**config.mk**
```make
export PLATFORM = ihp-sg13g2
export DESIGN_NAME = lzrw1_item_unpacker
export DESIGN_NICKNAME = d
export VERILOG_FILES = /design/src/rtl/lzrw1_pkg.sv /design/src/rtl/lzrw1_item_unpacker.sv
export SDC_FILE = /design/constraint.sdc
export NUM_CORES = 1
export LEC_CHECK = 0
export ABC_AREA = 1
export BUFFER_PORTS_ARGS = -buffer_cell sg13g2_buf_1
export CORE_MARGIN = 25
export CORE_UTILIZATION = 35
export DETAILED_ROUTE_END_ITERATION = 10
export RECOVER_POWER = 50
export SETUP_SLACK_MARGIN = 0.1
export SLEW_MARGIN = 25
export SYNTH_ARGS = -nofsm -noshare
export SYNTH_HDL_FRONTEND = slang
export SYNTH_SLANG_ARGS = --single-unit
```
**constraint.sdc**
```tcl
create_clock -name clock -period 1.3 [get_ports clock]
set_input_delay 0.13 -clock clock [delete_from_list [all_inputs] [get_ports clock]]
set_output_delay 0.13 -clock clock [all_outputs]
set_load 0.03 [all_outputs]
```
**src/rtl/lzrw1_pkg.sv**
```systemverilog
// Shared types and constants for the LZRW1 stream front end.
package lzrw1_pkg;

    localparam int CW_BITS = 16;

    localparam logic LITERAL = 1'b0;
    localparam logic COPY    = 1'b1;

    typedef enum logic [2:0] {
        S_CW_LO = 3'd0,
        S_CW_HI = 3'd1,
        S_ITEM0 = 3'd2,
        S_ITEM1 = 3'd3,
        S_ISSUE = 3'd4,
        S_GAP   = 3'd5
    } unpack_state_t;

    typedef struct packed {
        logic [15:0] data;
        logic        is_copy;
    } item_t;

endpackage

```
**src/rtl/lzrw1_item_unpacker.sv**
```systemverilog
// Splits a raw LZRW1 byte stream into control words and items, and issues
// each item to the decompressor paced by its busy signal.
module lzrw1_item_unpacker
    import lzrw1_pkg::*;
(
    input  logic        clock,
    input  logic        reset,
    input  logic [7:0]  in_byte,
    input  logic        in_valid,
    input  logic        in_last,
    output logic        in_ready,
    output logic [15:0] data_in,
    output logic        control_word_in,
    output logic        data_in_valid,
    input  logic        decompressor_busy,
    output logic        stream_done,
    output logic        format_error,
    output logic [15:0] items_issued
);

    unpack_state_t state_q, state_d;
    logic [CW_BITS-1:0] cw_q, cw_d;
    logic [3:0]         idx_q, idx_d;
    logic [7:0]         byte0_q, byte0_d;
    logic               last_pending_q, last_pending_d;
    item_t              item_q, item_d;
    logic               err_q, err_d;
    logic [15:0]        cnt_q, cnt_d;
    logic               ready_state_s;
    logic               accept_s;
    logic               issue_s;
    logic               done_s;

    // Byte acceptance is only possible in the parsing states; gated by reset
    // so the port reads low while reset is held.
    always_comb begin
        ready_state_s = (state_q == S_CW_LO) || (state_q == S_CW_HI) ||
                        (state_q == S_ITEM0) || (state_q == S_ITEM1);
    end

    assign in_ready = reset & ready_state_s;
    assign accept_s = in_valid & in_ready;

    // Next-state and datapath update for the stream parser.
    always_comb begin
        state_d        = state_q;
        cw_d           = cw_q;
        idx_d          = idx_q;
        byte0_d        = byte0_q;
        last_pending_d = last_pending_q;
        item_d         = item_q;
        err_d          = err_q;
        cnt_d          = cnt_q;
        issue_s        = 1'b0;
        done_s         = 1'b0;
        case (state_q)
            S_CW_LO: begin
                if (accept_s) begin
                    cw_d[7:0] = in_byte;
                    if (in_last) begin
                        err_d  = 1'b1;
                        done_s = 1'b1;
                    end else begin
                        state_d = S_CW_HI;
                    end
                end else begin
                    state_d = S_CW_LO;
                end
            end
            S_CW_HI: begin
                if (accept_s) begin
                    cw_d[15:8] = in_byte;
                    idx_d      = 4'd0;
                    if (in_last) begin
                        done_s  = 1'b1;
                        state_d = S_CW_LO;
                    end else begin
                        state_d = S_ITEM0;
                    end
                end else begin
                    state_d = S_CW_HI;
                end
            end
            S_ITEM0: begin
                if (accept_s) begin
                    if (cw_q[idx_q] == LITERAL) begin
                        item_d.data    = {8'h00, in_byte};
                        item_d.is_copy = LITERAL;
                        last_pending_d = in_last;
                        state_d        = S_ISSUE;
                    end else if (in_last) begin
                        // Copy item cut short: nothing is issued for it.
                        byte0_d = in_byte;
                        err_d   = 1'b1;
                        done_s  = 1'b1;
                        state_d = S_CW_LO;
                    end else begin
                        byte0_d = in_byte;
                        state_d = S_ITEM1;
                    end
                end else begin
                    state_d = S_ITEM0;
                end
            end
            S_ITEM1: begin
                if (accept_s) begin
                    item_d.data    = {byte0_q, in_byte};
                    item_d.is_copy = COPY;
                    last_pending_d = in_last;
                    state_d        = S_ISSUE;
                end else begin
                    state_d = S_ITEM1;
                end
            end
            S_ISSUE: begin
                if (!decompressor_busy) begin
                    issue_s = 1'b1;
                    cnt_d   = cnt_q + 16'd1;
                    state_d = S_GAP;
                end else begin
                    state_d = S_ISSUE;
                end
            end
            S_GAP: begin
                // Dead cycle: busy from the decompressor lags the strobe by one.
                if (last_pending_q) begin
                    done_s         = 1'b1;
                    last_pending_d = 1'b0;
                    state_d        = S_CW_LO;
                end else if (idx_q == 4'(CW_BITS - 1)) begin
                    state_d = S_CW_LO;
                end else begin
                    idx_d   = idx_q + 4'd1;
                    state_d = S_ITEM0;
                end
            end
            default: begin
                state_d = S_CW_LO;
            end
        endcase
    end

    // Parser state and output registers.
    always_ff @(posedge clock or negedge reset) begin
        if (!reset) begin
            state_q        <= S_CW_LO;
            cw_q           <= '0;
            idx_q          <= 4'd0;
            byte0_q        <= 8'h00;
            last_pending_q <= 1'b0;
            item_q         <= '0;
            err_q          <= 1'b0;
            cnt_q          <= 16'h0000;
        end else begin
            state_q        <= state_d;
            cw_q           <= cw_d;
            idx_q          <= idx_d;
            byte0_q        <= byte0_d;
            last_pending_q <= last_pending_d;
            item_q         <= item_d;
            err_q          <= err_d;
            cnt_q          <= cnt_d;
        end
    end

    assign data_in         = item_q.data;
    assign control_word_in = item_q.is_copy;
    assign data_in_valid   = issue_s;
    assign stream_done     = done_s;
    assign format_error    = err_q;
    assign items_issued    = cnt_q;

endmodule
```
==> out/qor.yml, run 1 <==
die:
  ios: 50
  die_area_um2: 30200
  start_util_pct: 36.0
  die_h_um: 174
  rows: 32
  tap_cells: 0
  core_area_um2: 14900
  die_x_um: 174
layout:
  diodes: 0
  nFillCells: 867
  drive_gt1_share_pct: 29.1
  post-route-cell-area_um2: 7340
  postLayoutCoreUtil_pct: 49.4
  multiInputGateArea_um2: 2070
  register_area_um2: 3250
  area_growth_pct: 37.1
  nets: 469
grt:
  grt_pass1_wl_um: 16900
  grt_pass1_vias: 2563
  gr-usage-all-layers_pct: 4.94
  grt.overflow.total: 0
  grt_max_degree: 17
  antenna_found_initial: 0
flow_run:
  cap_violations: 0
placement:
  placed_cell_area_um2: 5930
  hpwl_um: 7760
  io_buffers: 49
  place_congestion: 0.471
  pre_cts_ws_ns: -0.0319
setup_path:
  crit_buf_inv: 10
  critPathArrivalTime_ns: 1.75
  crit_required_ns: 1.50
  path_cells: "nand2_2, inv_4, a21oi_2, nand3_1, nand3_1, nand2_2, buf_1, buf_1, buf_1, buf_1, buf_2, buf_2, buf_2, buf_1, buf_1, o21ai_1, o21ai_1"
  reg2reg_to: "format_error"
  slowest_delay_ns: 0.24
  cpMostUsedCell: "buf_1"
  reg2reg_depth: 17
  cp-start-kind: "flop"
  cp_max_fo: 7
  worst_r2r_startpoint: "idx_q[0]"
  worstSetupStartpoint: "idx_q[0]"
  critPathKind: "flop to flop"
  critical-path-slowest-cell: "dfrbpq_2"
  cp_top_family: "buffers and inverters"
  reg2reg_slack_ns: -0.25
  endpoint_kind: "flop"
routing:
  initialDrtViolationCount: 136
  drc: 0
  ant_nets: 0
  routed_via_density: 5.47
  drt_wl_total_um: 11100
  wl_per_cell_um: 23.8
  dr.pass1.iters: 4
  vias: 2561
synth:
  synth.avg_cell_area_um2: 17.0
  syn_area_um2: 5350
  synth_nets: 327
  seq_area_frac_synth_pct: 60.4
  synth.largest_area_cell: "dfrbpq_1"
  synth_cells: 314
  synth_top_area_share_pct: 60.4
  yosysWarnings: 1
  synth-seq-cells: 66
  synthTopCellsByArea: "dfrbpq_1 (60%), nand2_1 (7.9%), a21oi_1 (4.2%)"
  synth.distinct_cells: 23
timing:
  hold_violations: 0
  slew_violations: 0
  setup_viol: 35
  post-route-period-util_pct: 119
  fmax_mhz: 645
  rsz0062_at_grt: "yes"
  finalCriticalPeriod_ns: 1.55
  fanout_violations: 1
  setup_tns_ns: -6.65
  tightest_slew_ns: 0.248
  slew_headroom_pct: 90.1
  fin_skew_ns: 0.00339
  finalWorstSetupSlack_ns: -0.251
cts:
  cts_tree: "built"
  cts_buffers: 17
  cts-root-buf: "buf_4"
  htreeDepth: 4
  cts.sinks: 66
  clk_pin_slew_ns: 0.03
  clkLatencyLatePin_ns: 0.33
  clockBufferDepth: 2
pwr:
  p_leak_nw: 518
  power_mw: 7.34
  powerDensity_nw_per_um2: 1000
  peakVddDrop_v: 0.00700
hold_path:
  hold_path.class: "input port to flop"
  hold_start: "in_byte[3]"
  whs_path_depth: 3
  hold_end: "byte0_q[3]"
status:
  outcome: "complete, but fails checks"
  violations: "fanout limit, setup timing"
sequential cells by signal (all words and copies together), names as in the netlist:
signal and count:
byte0_q 8, data_in 16, items_issued 16, state_q 3, last_pending_q 1, idx_q 4
format_error 1, cw_q 16, control_word_in 1
layout by cell type (no fill, tap or decap), types with 3 or more instances in the layout:
cell type,n
buf_16,6
a21oi_2,10
o21ai_1,25
nor2_2,14
inv_4,5
dfrbpq_2,9
nor2_1,15
inv_2,4
buf_4,3
buf_2,13
nor3_1,4
nand2_2,43
a21oi_1,15
buf_8,21
nand2_1,21
dfrbpq_1,57
nand2b_1,7
nand3_1,21
nand4_1,3
inv_1,43
nor3_2,6
xnor2_1,13
buf_1,104
synthesized netlist by cell type (all sizes together):
master and count:
o21ai 25, xor2 1, nand2b 7, nor2b 2
a221oi 1, inv 38, a21oi 25, xnor2 13
nor4 1, nor2 29, buf 8, nand4 3
dfrbpq 66, nand3 21, nand2 64, nor3 10
stage by stage:
stage | cells | hold WS (ns)
2_1_floorplan | 314 | 0.227
6_report | 468 | 0.0401
4_1_cts | 455 | 0.0228
5_1_grt | 468 | 0.0263
3_3_place_gp | 391 | 0.269
3_5_place_dp | 391 | 0.270
worst max-delay path by stage:
| stage | slack (ns) | endpoint | cells after the start |
|---|---|---|---|
| after CTS | -0.19 | stream_done | 11 |
| after detailed placement | -0.03 | data_in[6] | 12 |
| after floorplan | 0.08 | items_issued[15] | 8 |
| after global placement | -0.002 | items_issued[15] | 8 |
| final | -0.25 | format_error | 17 |
| after global routing | -0.37 | stream_done | 11 |
what timing repair did:
action / CTS / global route
hold endpoints to repair: 1 / 0
endpoints found under the setup margin: 34 / 55
hold buffers: 1 / 0
gates cloned: 0 / 0
setup buffers: 32 / 13
pin swaps: 11 / 14
resized for setup: 47 / 62
layer usage:
metal	global-route usage (%)	routed length, um	vias up
Metal1	-	-	1357
Metal2	13.2	6440	1134
Metal3	7.16	4350	70
Metal4	0.116	333	0
Metal5	0	0	-
worst min-delay path, cell delays in order:
cell     delay, ns
buf_1         0.05
inv_1         0.08
a21oi_2       0.07
final cells by class:
cell class | count | share of cell area, %
Sequential cell | 66 | 44.3
Multi-Input combinational cell | 202 | 28.2
Clock buffer | 17 | 5.34
Timing Repair Buffer | 131 | 17.8
Clock inverter | 14 | 1.04
Inverter | 38 | 3.29
power breakdown:
| part | switching (mW) | internal [mW] | total (mW) |
|---|---|---|---|
| Combinational | 1.00 | 0.802 | 1.80 |
| Sequential | 0.323 | 3.66 | 3.98 |
| Clock | 0.593 | 0.958 | 1.55 |
cell families (layout without fill, tap and decap cells):
group / count (synthesis) / in the layout / synth area share, %
buf+inv: 46 / 200 / 5.56
flops: 66 / 66 / 60.4
xor+xnor: 14 / 14 / 3.80
compound gates: 51 / 51 / 8.75
simple gates: 137 / 137 / 21.5
No activity file was read; power rests on OpenSTA's default activity.
==> run 2: changes to the inputs <==
--- a/config.mk
+++ b/config.mk
@@ -6,10 +6,11 @@
 export NUM_CORES = 1
 export LEC_CHECK = 0
 export ABC_AREA = 1
-export BUFFER_PORTS_ARGS = -buffer_cell sg13g2_buf_1
+export CAP_MARGIN = 0
 export CORE_MARGIN = 25
 export CORE_UTILIZATION = 35
 export DETAILED_ROUTE_END_ITERATION = 10
+export DONT_BUFFER_PORTS = 1
 export RECOVER_POWER = 50
 export SETUP_SLACK_MARGIN = 0.1
 export SLEW_MARGIN = 25
==> run 2 against run 1 <==
Effect of this change: the flow finishes with violations (hold timing, fanout limit, setup timing); fmax grew 1.3%; combinational power shrank 30%; final cell count shrank 11%; non-clock buffer count shrank 53; utilization shrank 2.8 points; first-iteration DRC count grew 21%; worst setup slack gained 0.020 ns; register-to-register slack gained 0.20 ns; die area is the same; cell area shrank 5.6%; sequential share of layout area grew 2.6 points; critical path type is now flop to primary output.
==> out/qor.yml, run 2 (synthesized netlist as in run 1, its figures left out) <==
status:
  outcome: "complete, but fails checks"
  violations: "hold timing, fanout limit, setup timing"
die:
  die_h_um: 174  # unchanged
  rows: 32  # unchanged
  ios: 50  # unchanged
  start_util_pct: 36.0  # unchanged
  core_area_um2: 14900  # unchanged
  tap_cells: 0  # unchanged
  die_x_um: 174  # unchanged
  die_area_um2: 30200  # unchanged
grt:
  grt_pass1_wl_um: 16700  # -1.6%
  antenna_found_initial: 0  # unchanged
  grt.overflow.total: 0  # unchanged
  gr-usage-all-layers_pct: 4.85  # -0.093 points
  grt_pass1_vias: 2500  # -2.5%
  grt_max_degree: 68  # +51
routing:
  wl_per_cell_um: 25.5  # +7.4%
  dr.pass1.iters: 4  # unchanged
  drt_wl_total_um: 10600  # -4.7%
  routed_via_density: 5.68  # +3.8%
  vias: 2358  # -7.9%
  initialDrtViolationCount: 165  # +21%
  ant_nets: 0  # unchanged
  drc: 0  # unchanged
flow_run:
  cap_violations: 0  # unchanged
placement:
  pre_cts_ws_ns: -0.0151  # +0.0168 ns
  io_buffers: 0  # -100%
  post-place-cells: 345  # -12%
  hpwl_um: 7110  # -8.4%
  placed_cell_area_um2: 5620  # -5.4%
  place_congestion: 0.465  # -1.2%
layout:
  post-route-cell-area_um2: 6930  # -5.6%
  drive_gt1_share_pct: 27.2  # -1.8 points
  nets: 416  # -11%
  final_cells: 415  # -11%
  nFillCells: 855  # -1.4%
  postLayoutCoreUtil_pct: 46.6  # -2.8 points
  final_common_cell: "dfrbpq_1"
  area_growth_pct: 29.4
  final_cell_mix: "dfrbpq_1 (57), buf_1 (47), inv_1 (45), nand2_2 (32), nand2_1 (32)"
  diodes: 0  # unchanged
timing:
  finalCriticalPeriod_ns: 1.53  # -0.0201 ns
  setup_tns_ns: -1.07  # +5.58 ns
  rsz0062_at_grt: "yes"
  slew_violations: 0  # unchanged
  hold_slack_ns: -0.0975  # -0.138 ns
  fanout_violations: 1  # unchanged
  slew_headroom_pct: 85.9  # -4.2 points
  hold_violations: 66  # +66
  fmax_mhz: 653  # +1.3%
  tightest_slew_ns: 0.354  # +0.106 ns
  fin_skew_ns: 0.00464  # +0.00125 ns
  finalWorstSetupSlack_ns: -0.231  # +0.0201 ns
  setup_viol: 29  # -17%
  post-route-period-util_pct: 118  # -1.5 points
cts:
  clkLatencyLatePin_ns: 0.33  # about the same
  cts_tree: "built"
  cts_buffers: 17  # unchanged
  clockBufferDepth: 2  # unchanged
  cts.sinks: 66  # unchanged
  clk_pin_slew_ns: 0.03  # about the same
  htreeDepth: 4  # unchanged
  cts-root-buf: "buf_4"
  hold_buffers: 9  # +8
pwr:
  power_mw: 6.96  # -5.2%
  combPwrFrac_pct: 18.1  # -6.5 points
  intPower_mw: 5.21  # -4.0%
  power_frac_seq_pct: 59.6  # +5.3 points
  powerDensity_nw_per_um2: 1010  # +0.51%
  netSwitchingFraction_pct: 25.2  # -0.93 points
  power.switching_mw: 1.75  # -8.5%
  power_frac_clock_pct: 22.4  # +1.2 points
  peakVddDrop_v: 0.00618  # -12%
  p_leak_nw: 546  # +5.4%
setup_path:
  critPathArrivalTime_ns: 1.40  # -0.35 ns
  critPathKind: "flop to primary output"
  endpoint_kind: "primary output"
  cp-start-kind: "flop"
  cp_max_fo: 6  # -1
  crit_required_ns: 1.17  # -0.33 ns
hold_path:
  hold_path.class: "input port to asynchronous set/reset pin"
-- run 2: cell count changes in the layout (fill, tap and decap cells not counted), moves of 3 or more --
cell           previous run  this run
a21oi_1                  15        19
a21oi_2                  10         6
buf_8                    21        28
buf_1                   104        47
dlygate4sd3_1             1         9
nand2_2                  43        32
buf_16                    6         3
buf_2                    13         7
nand2_1                  21        32
-- run 2: per-layer routing --
layer   vias up  track usage, %  routed length (um)
Metal5        -               0                   0
Metal4        0               0                 193
Metal3       33            7.02                4300
Metal2     1065            13.1                6110
Metal1     1260               -                   -
-- run 2: worst paths after layout --
check | startpoint | to | slack (ns) | depth (start not counted)
worst max-delay path | idx_q[0] | stream_done | -0.23 | 12
worst min-delay path | reset | data_in[8] | -0.1 | 0
worst max register to register | idx_q[0] | byte0_q[4] | -0.05 | 13
worst min register to register | cw_q[4] | cw_q[4] | 0.29 | 2
max in group asynchronous | reset | state_q[0] | 1.35 | 0
min in group clock | in_valid | state_q[1] | 0.03 | 3
-- run 2: power by group through the flow --
stage,Clock [mW],Sequential [mW],Combinational [mW]
4_1_cts,1.58,4.15,1.15
6_report,1.56,4.15,1.26
2_1_floorplan,0,4.07,0.673
3_5_place_dp,0,4.13,0.974
3_3_place_gp,0,4.12,0.940
5_1_grt,1.70,4.21,1.40
-- run 2: worst max-delay path, stage by stage (launching register included) --
cell and delay (ns):
dfrbpq_2 0.23, nand2_2 0.09, inv_4 0.04, a21oi_1 0.06, nand3_1 0.05, nand3_1 0.10
nand2_2 0.06, nand2_2 0.04, buf_2 0.08, nand2_2 0.03, nand3_1 0.09, o21ai_1 0.08
buf_8 0.12
-- run 2: what timing repair did --
item                                    CTS  global route
endpoints found under the setup margin   37            55
hold endpoints to repair                101            66
resized for setup                        67            18
pin swaps                                16             8
cloned                                    0             0
setup buffers                            14            16
-- run 2: final cells by class --
class / count / area [um^2] / area share [%]
multi-input combinational: 202 / 2000 / 28.9
clock buffer: 17 / 392 / 5.66
clock inverter: 14 / 76.2 / 1.10
inverter: 38 / 234 / 3.38
sequential: 66 / 3250 / 46.9
timing repair buffer: 78 / 971 / 14.0
==> run 3: changes to the inputs <==
--- a/config.mk
+++ b/config.mk
@@ -5,12 +5,13 @@
 export SDC_FILE = /design/constraint.sdc
 export NUM_CORES = 1
 export LEC_CHECK = 0
-export ABC_AREA = 1
+export ABC_AREA = 0
 export CAP_MARGIN = 0
 export CORE_MARGIN = 25
 export CORE_UTILIZATION = 35
 export DETAILED_ROUTE_END_ITERATION = 10
 export DONT_BUFFER_PORTS = 1
+export GPL_ROUTABILITY_DRIVEN = 0
 export RECOVER_POWER = 50
 export SETUP_SLACK_MARGIN = 0.1
 export SLEW_MARGIN = 25
==> run 3 against run 2 <==
Effect of this change: the flow still finishes with violations (hold timing, fanout limit, setup timing); highest routed layer unchanged; worst setup slack got worse by 0.087 ns; sequential power fell by 1%; global-route usage fell by 0.53 points; die area rose by 0.24%; fmax fell by 5.4%; area after synthesis rose by 0.34%; clock skew fell by 0.0018 ns; synthesized cell count fell by 26%; non-clock buffer count fell by 19.
==> out/qor.yml, run 3 <==
die:
  tap_cells: 0  # unchanged
  die_area_um2: 30200  # +0.24%
  ios: 50  # unchanged
  core_area_um2: 14900  # +0.39%
  start_util_pct: 36.0  # about the same
  die_h_um: 174  # +0.12%
  rows: 32  # unchanged
  die_x_um: 174  # +0.12%
grt:
  antenna_found_initial: 0  # unchanged
  grt_pass1_wl_um: 14300  # -14%
  grt.overflow.total: 0  # unchanged
  grt_max_degree: 70  # +2.9%
  grt_pass1_vias: 2033  # -19%
  gr-usage-all-layers_pct: 4.32  # -0.53 points
routing:
  metal2_length_um: 4630  # -24%
  wl_per_cell_um: 30.2  # +18%
  drt_wl_total_um: 9450  # -11%
  drc: 0  # unchanged
  routed_via_density: 6.04  # +6.3%
  metal4RoutedLength_um: 82  # -58%
  dr.pass1.iters: 4  # unchanged
  initialDrtViolationCount: 62  # -62%
  wl_metal3_um: 4730  # +10%
  vias: 1890  # -20%
  ant_nets: 0  # unchanged
timing:
  slew_violations: 0  # unchanged
  fmax_mhz: 618  # -5.4%
  finalCriticalPeriod_ns: 1.62  # +0.0867 ns
  hold_slack_ns: -0.0995  # -0.00197 ns
  fin_skew_ns: 0.00281  # -0.00184 ns
  setup_viol: 27  # -6.9%
  post-route-period-util_pct: 124  # +6.7 points
  slew_headroom_pct: 88.3  # +2.4 points
  fanout_violations: 1  # unchanged
  hold_violations: 66  # unchanged
  tightest_slew_ns: 0.293  # -0.0609 ns
  finalWorstSetupSlack_ns: -0.318  # -0.0867 ns
  rsz0062_at_grt: "yes"
cts:
  htreeDepth: 4  # unchanged
  cts-root-buf: "buf_4"
  cts_buffers: 17  # unchanged
  clockBufferDepth: 2  # unchanged
  cts.sinks: 66  # unchanged
  clkLatencyLatePin_ns: 0.33  # about the same
  hold_buffers: 9  # unchanged
  clk_pin_slew_ns: 0.03  # about the same
  cts_tree: "built"
setup_path:
  cp-start-kind: "flop"
  crit_buf_inv: 2  # -1
  critPathKind: "flop to primary output"
  crit_cells: 7  # -5
  slowest_delay_ns: 0.21  # -0.02 ns
  cp_top_family: "compound AO/OA/AOI/OAI gates"
  reg2reg_to: "data_in[2]"
  reg2reg_slack_ns: -0.10  # -0.05 ns
  worst_r2r_startpoint: "idx_q[0]"
  endpoint_kind: "primary output"
  path_cells: "buf_8, mux2_1, mux4_1, a22oi_1, buf_2, o21ai_1, a21o_2"
  critPathArrivalTime_ns: 1.49  # +0.09 ns
  reg2reg_depth: 9  # -4
  crit_required_ns: 1.17  # about the same
  cp_max_fo: 8  # +2
  critical-path-slowest-cell: "a21o_2"
synth:
  synth.distinct_cells: 29  # +26%
  synth.avg_cell_area_um2: 23.1  # +36%
  syn_area_um2: 5370  # +0.34%
  synthTopCellsByCount: "dfrbpq_1 (66), mux2_1 (51), nor2_1 (14), nand2_1 (13), xnor2_1 (11)"
  synth_cells: 232  # -26%
  synthTopCellsByArea: "dfrbpq_1 (60%), mux2_1 (17%), xnor2_1 (3.0%)"
  synth.largest_area_cell: "dfrbpq_1"
  yosysMostFrequentCell: "dfrbpq_1"
  ys.flop_type: "dfrbpq_1"
  seq_area_frac_synth_pct: 60.2  # -0.20 points
  yosysWarnings: 1  # unchanged
  synth-seq-cells: 66  # unchanged
  synth_top_area_share_pct: 60.2  # -0.20 points
  synth_nets: 245  # -25%
layout:
  final_common_cell: "dfrbpq_1"
  postLayoutCoreUtil_pct: 43.1  # -3.5 points
  drive_gt1_share_pct: 14.1  # -13 points
  nets: 314  # -25%
  area_growth_pct: 19.9
  register_area_um2: 3240  # -0.34%
  nFillCells: 869  # +1.6%
  diodes: 0  # unchanged
  multiInputGateArea_um2: 2000  # unchanged
  final_cell_mix: "dfrbpq_1 (63), mux2_1 (51), buf_1 (33), buf_8 (23), inv_1 (21)"
placement:
  hpwl_um: 6690  # -6.0%
  pre_cts_ws_ns: -0.0511  # -0.0360 ns
  io_buffers: 0  # unchanged
pwr:
  power_frac_seq_pct: 58.1  # -1.5 points
  p_leak_nw: 575  # +5.3%
  netSwitchingFraction_pct: 22.7  # -2.5 points
  powerDensity_nw_per_um2: 1100  # +9.4%
  power_frac_clock_pct: 21.9  # -0.5 points
  peakVddDrop_v: 0.0124  # +100%
  combPwrFrac_pct: 20.0  # +1.9 points
  power.switching_mw: 1.61  # -8.5%
  intPower_mw: 5.47  # +5.2%
status:
  outcome: "complete, but fails checks"
  violations: "hold timing, fanout limit, setup timing"
hold_path:
  hold_path.class: "input port to asynchronous set/reset pin"
flow_run:
  cap_violations: 0  # unchanged
## run 3: cell count changes after synthesis, sizes merged, moves of 16 or more
cell   delta
a21oi    -22
inv      -31
mux2     +51
nand2    -51
nand3    -16
o21ai    -18
## run 3: repair_timing
action	CTS	global route
gates resized for setup	6	15
endpoints found under the setup margin	28	41
hold endpoints to repair	101	66
setup buffers	8	10
gates cloned	0	0
pin swaps	3	5
## run 3: per-stage QoR
step / TNS [ns] / total power [mW] / std cells / cell area (um^2)
after floorplan: -0.612 / 5.07 / 232 / 5420
after global placement: -0.174 / 5.36 / 255 / 5550
after detailed placement: -0.799 / 5.39 / 255 / 5550
after CTS: -1.90 / 7.04 / 303 / 6270
after global routing: -4.38 / 7.40 / 313 / 6440
final: -2.55 / 7.08 / 313 / 6440
## run 3: layer usage
metal / global-route usage [%] / vias to the layer above / part of all wire [%]
Metal1: - / 1016 / -
Metal2: 9.38 / 862 / 49
Metal3: 8.02 / 12 / 50
Metal4: 0 / 0 / 0.87
Metal5: 0 / - / 0
## run 3: how the worst max path moves through the flow
stage,startpoint,endpoint
after floorplan,idx_q[0],data_in[10]
after global placement,idx_q[0],data_in[12]
after detailed placement,idx_q[0],byte0_q[0]
after CTS,idx_q[0],stream_done
after global routing,idx_q[0],stream_done
final,idx_q[0],stream_done
## run 3: layout make-up
class                      count  share of cell area [%]
sequential                    66                    50.3
multi-input combinational    150                    31.1
timing repair buffer          59                    10.7
clock buffer                  17                    6.09
clock inverter                14                    1.18
inverter                       7                   0.592
## run 3: power by group through the flow
| stage | logic, mW | registers, mW | clock network [mW] |
|---|---|---|---|
| 5_1_grt | 1.53 | 4.19 | 1.68 |
| 4_1_cts | 1.34 | 4.13 | 1.58 |
| 3_5_place_dp | 1.26 | 4.14 | 0 |
| 3_3_place_gp | 1.21 | 4.16 | 0 |
| 6_report | 1.42 | 4.11 | 1.55 |
| 2_1_floorplan | 0.994 | 4.08 | 0 |
## run 3: cell families after synthesis
family	share of synthesized area, %
mux	18.6
xor+xnor	4.32
flops	60.2
compound gates	3.51
buf+inv	2.87
simple gates	10.4
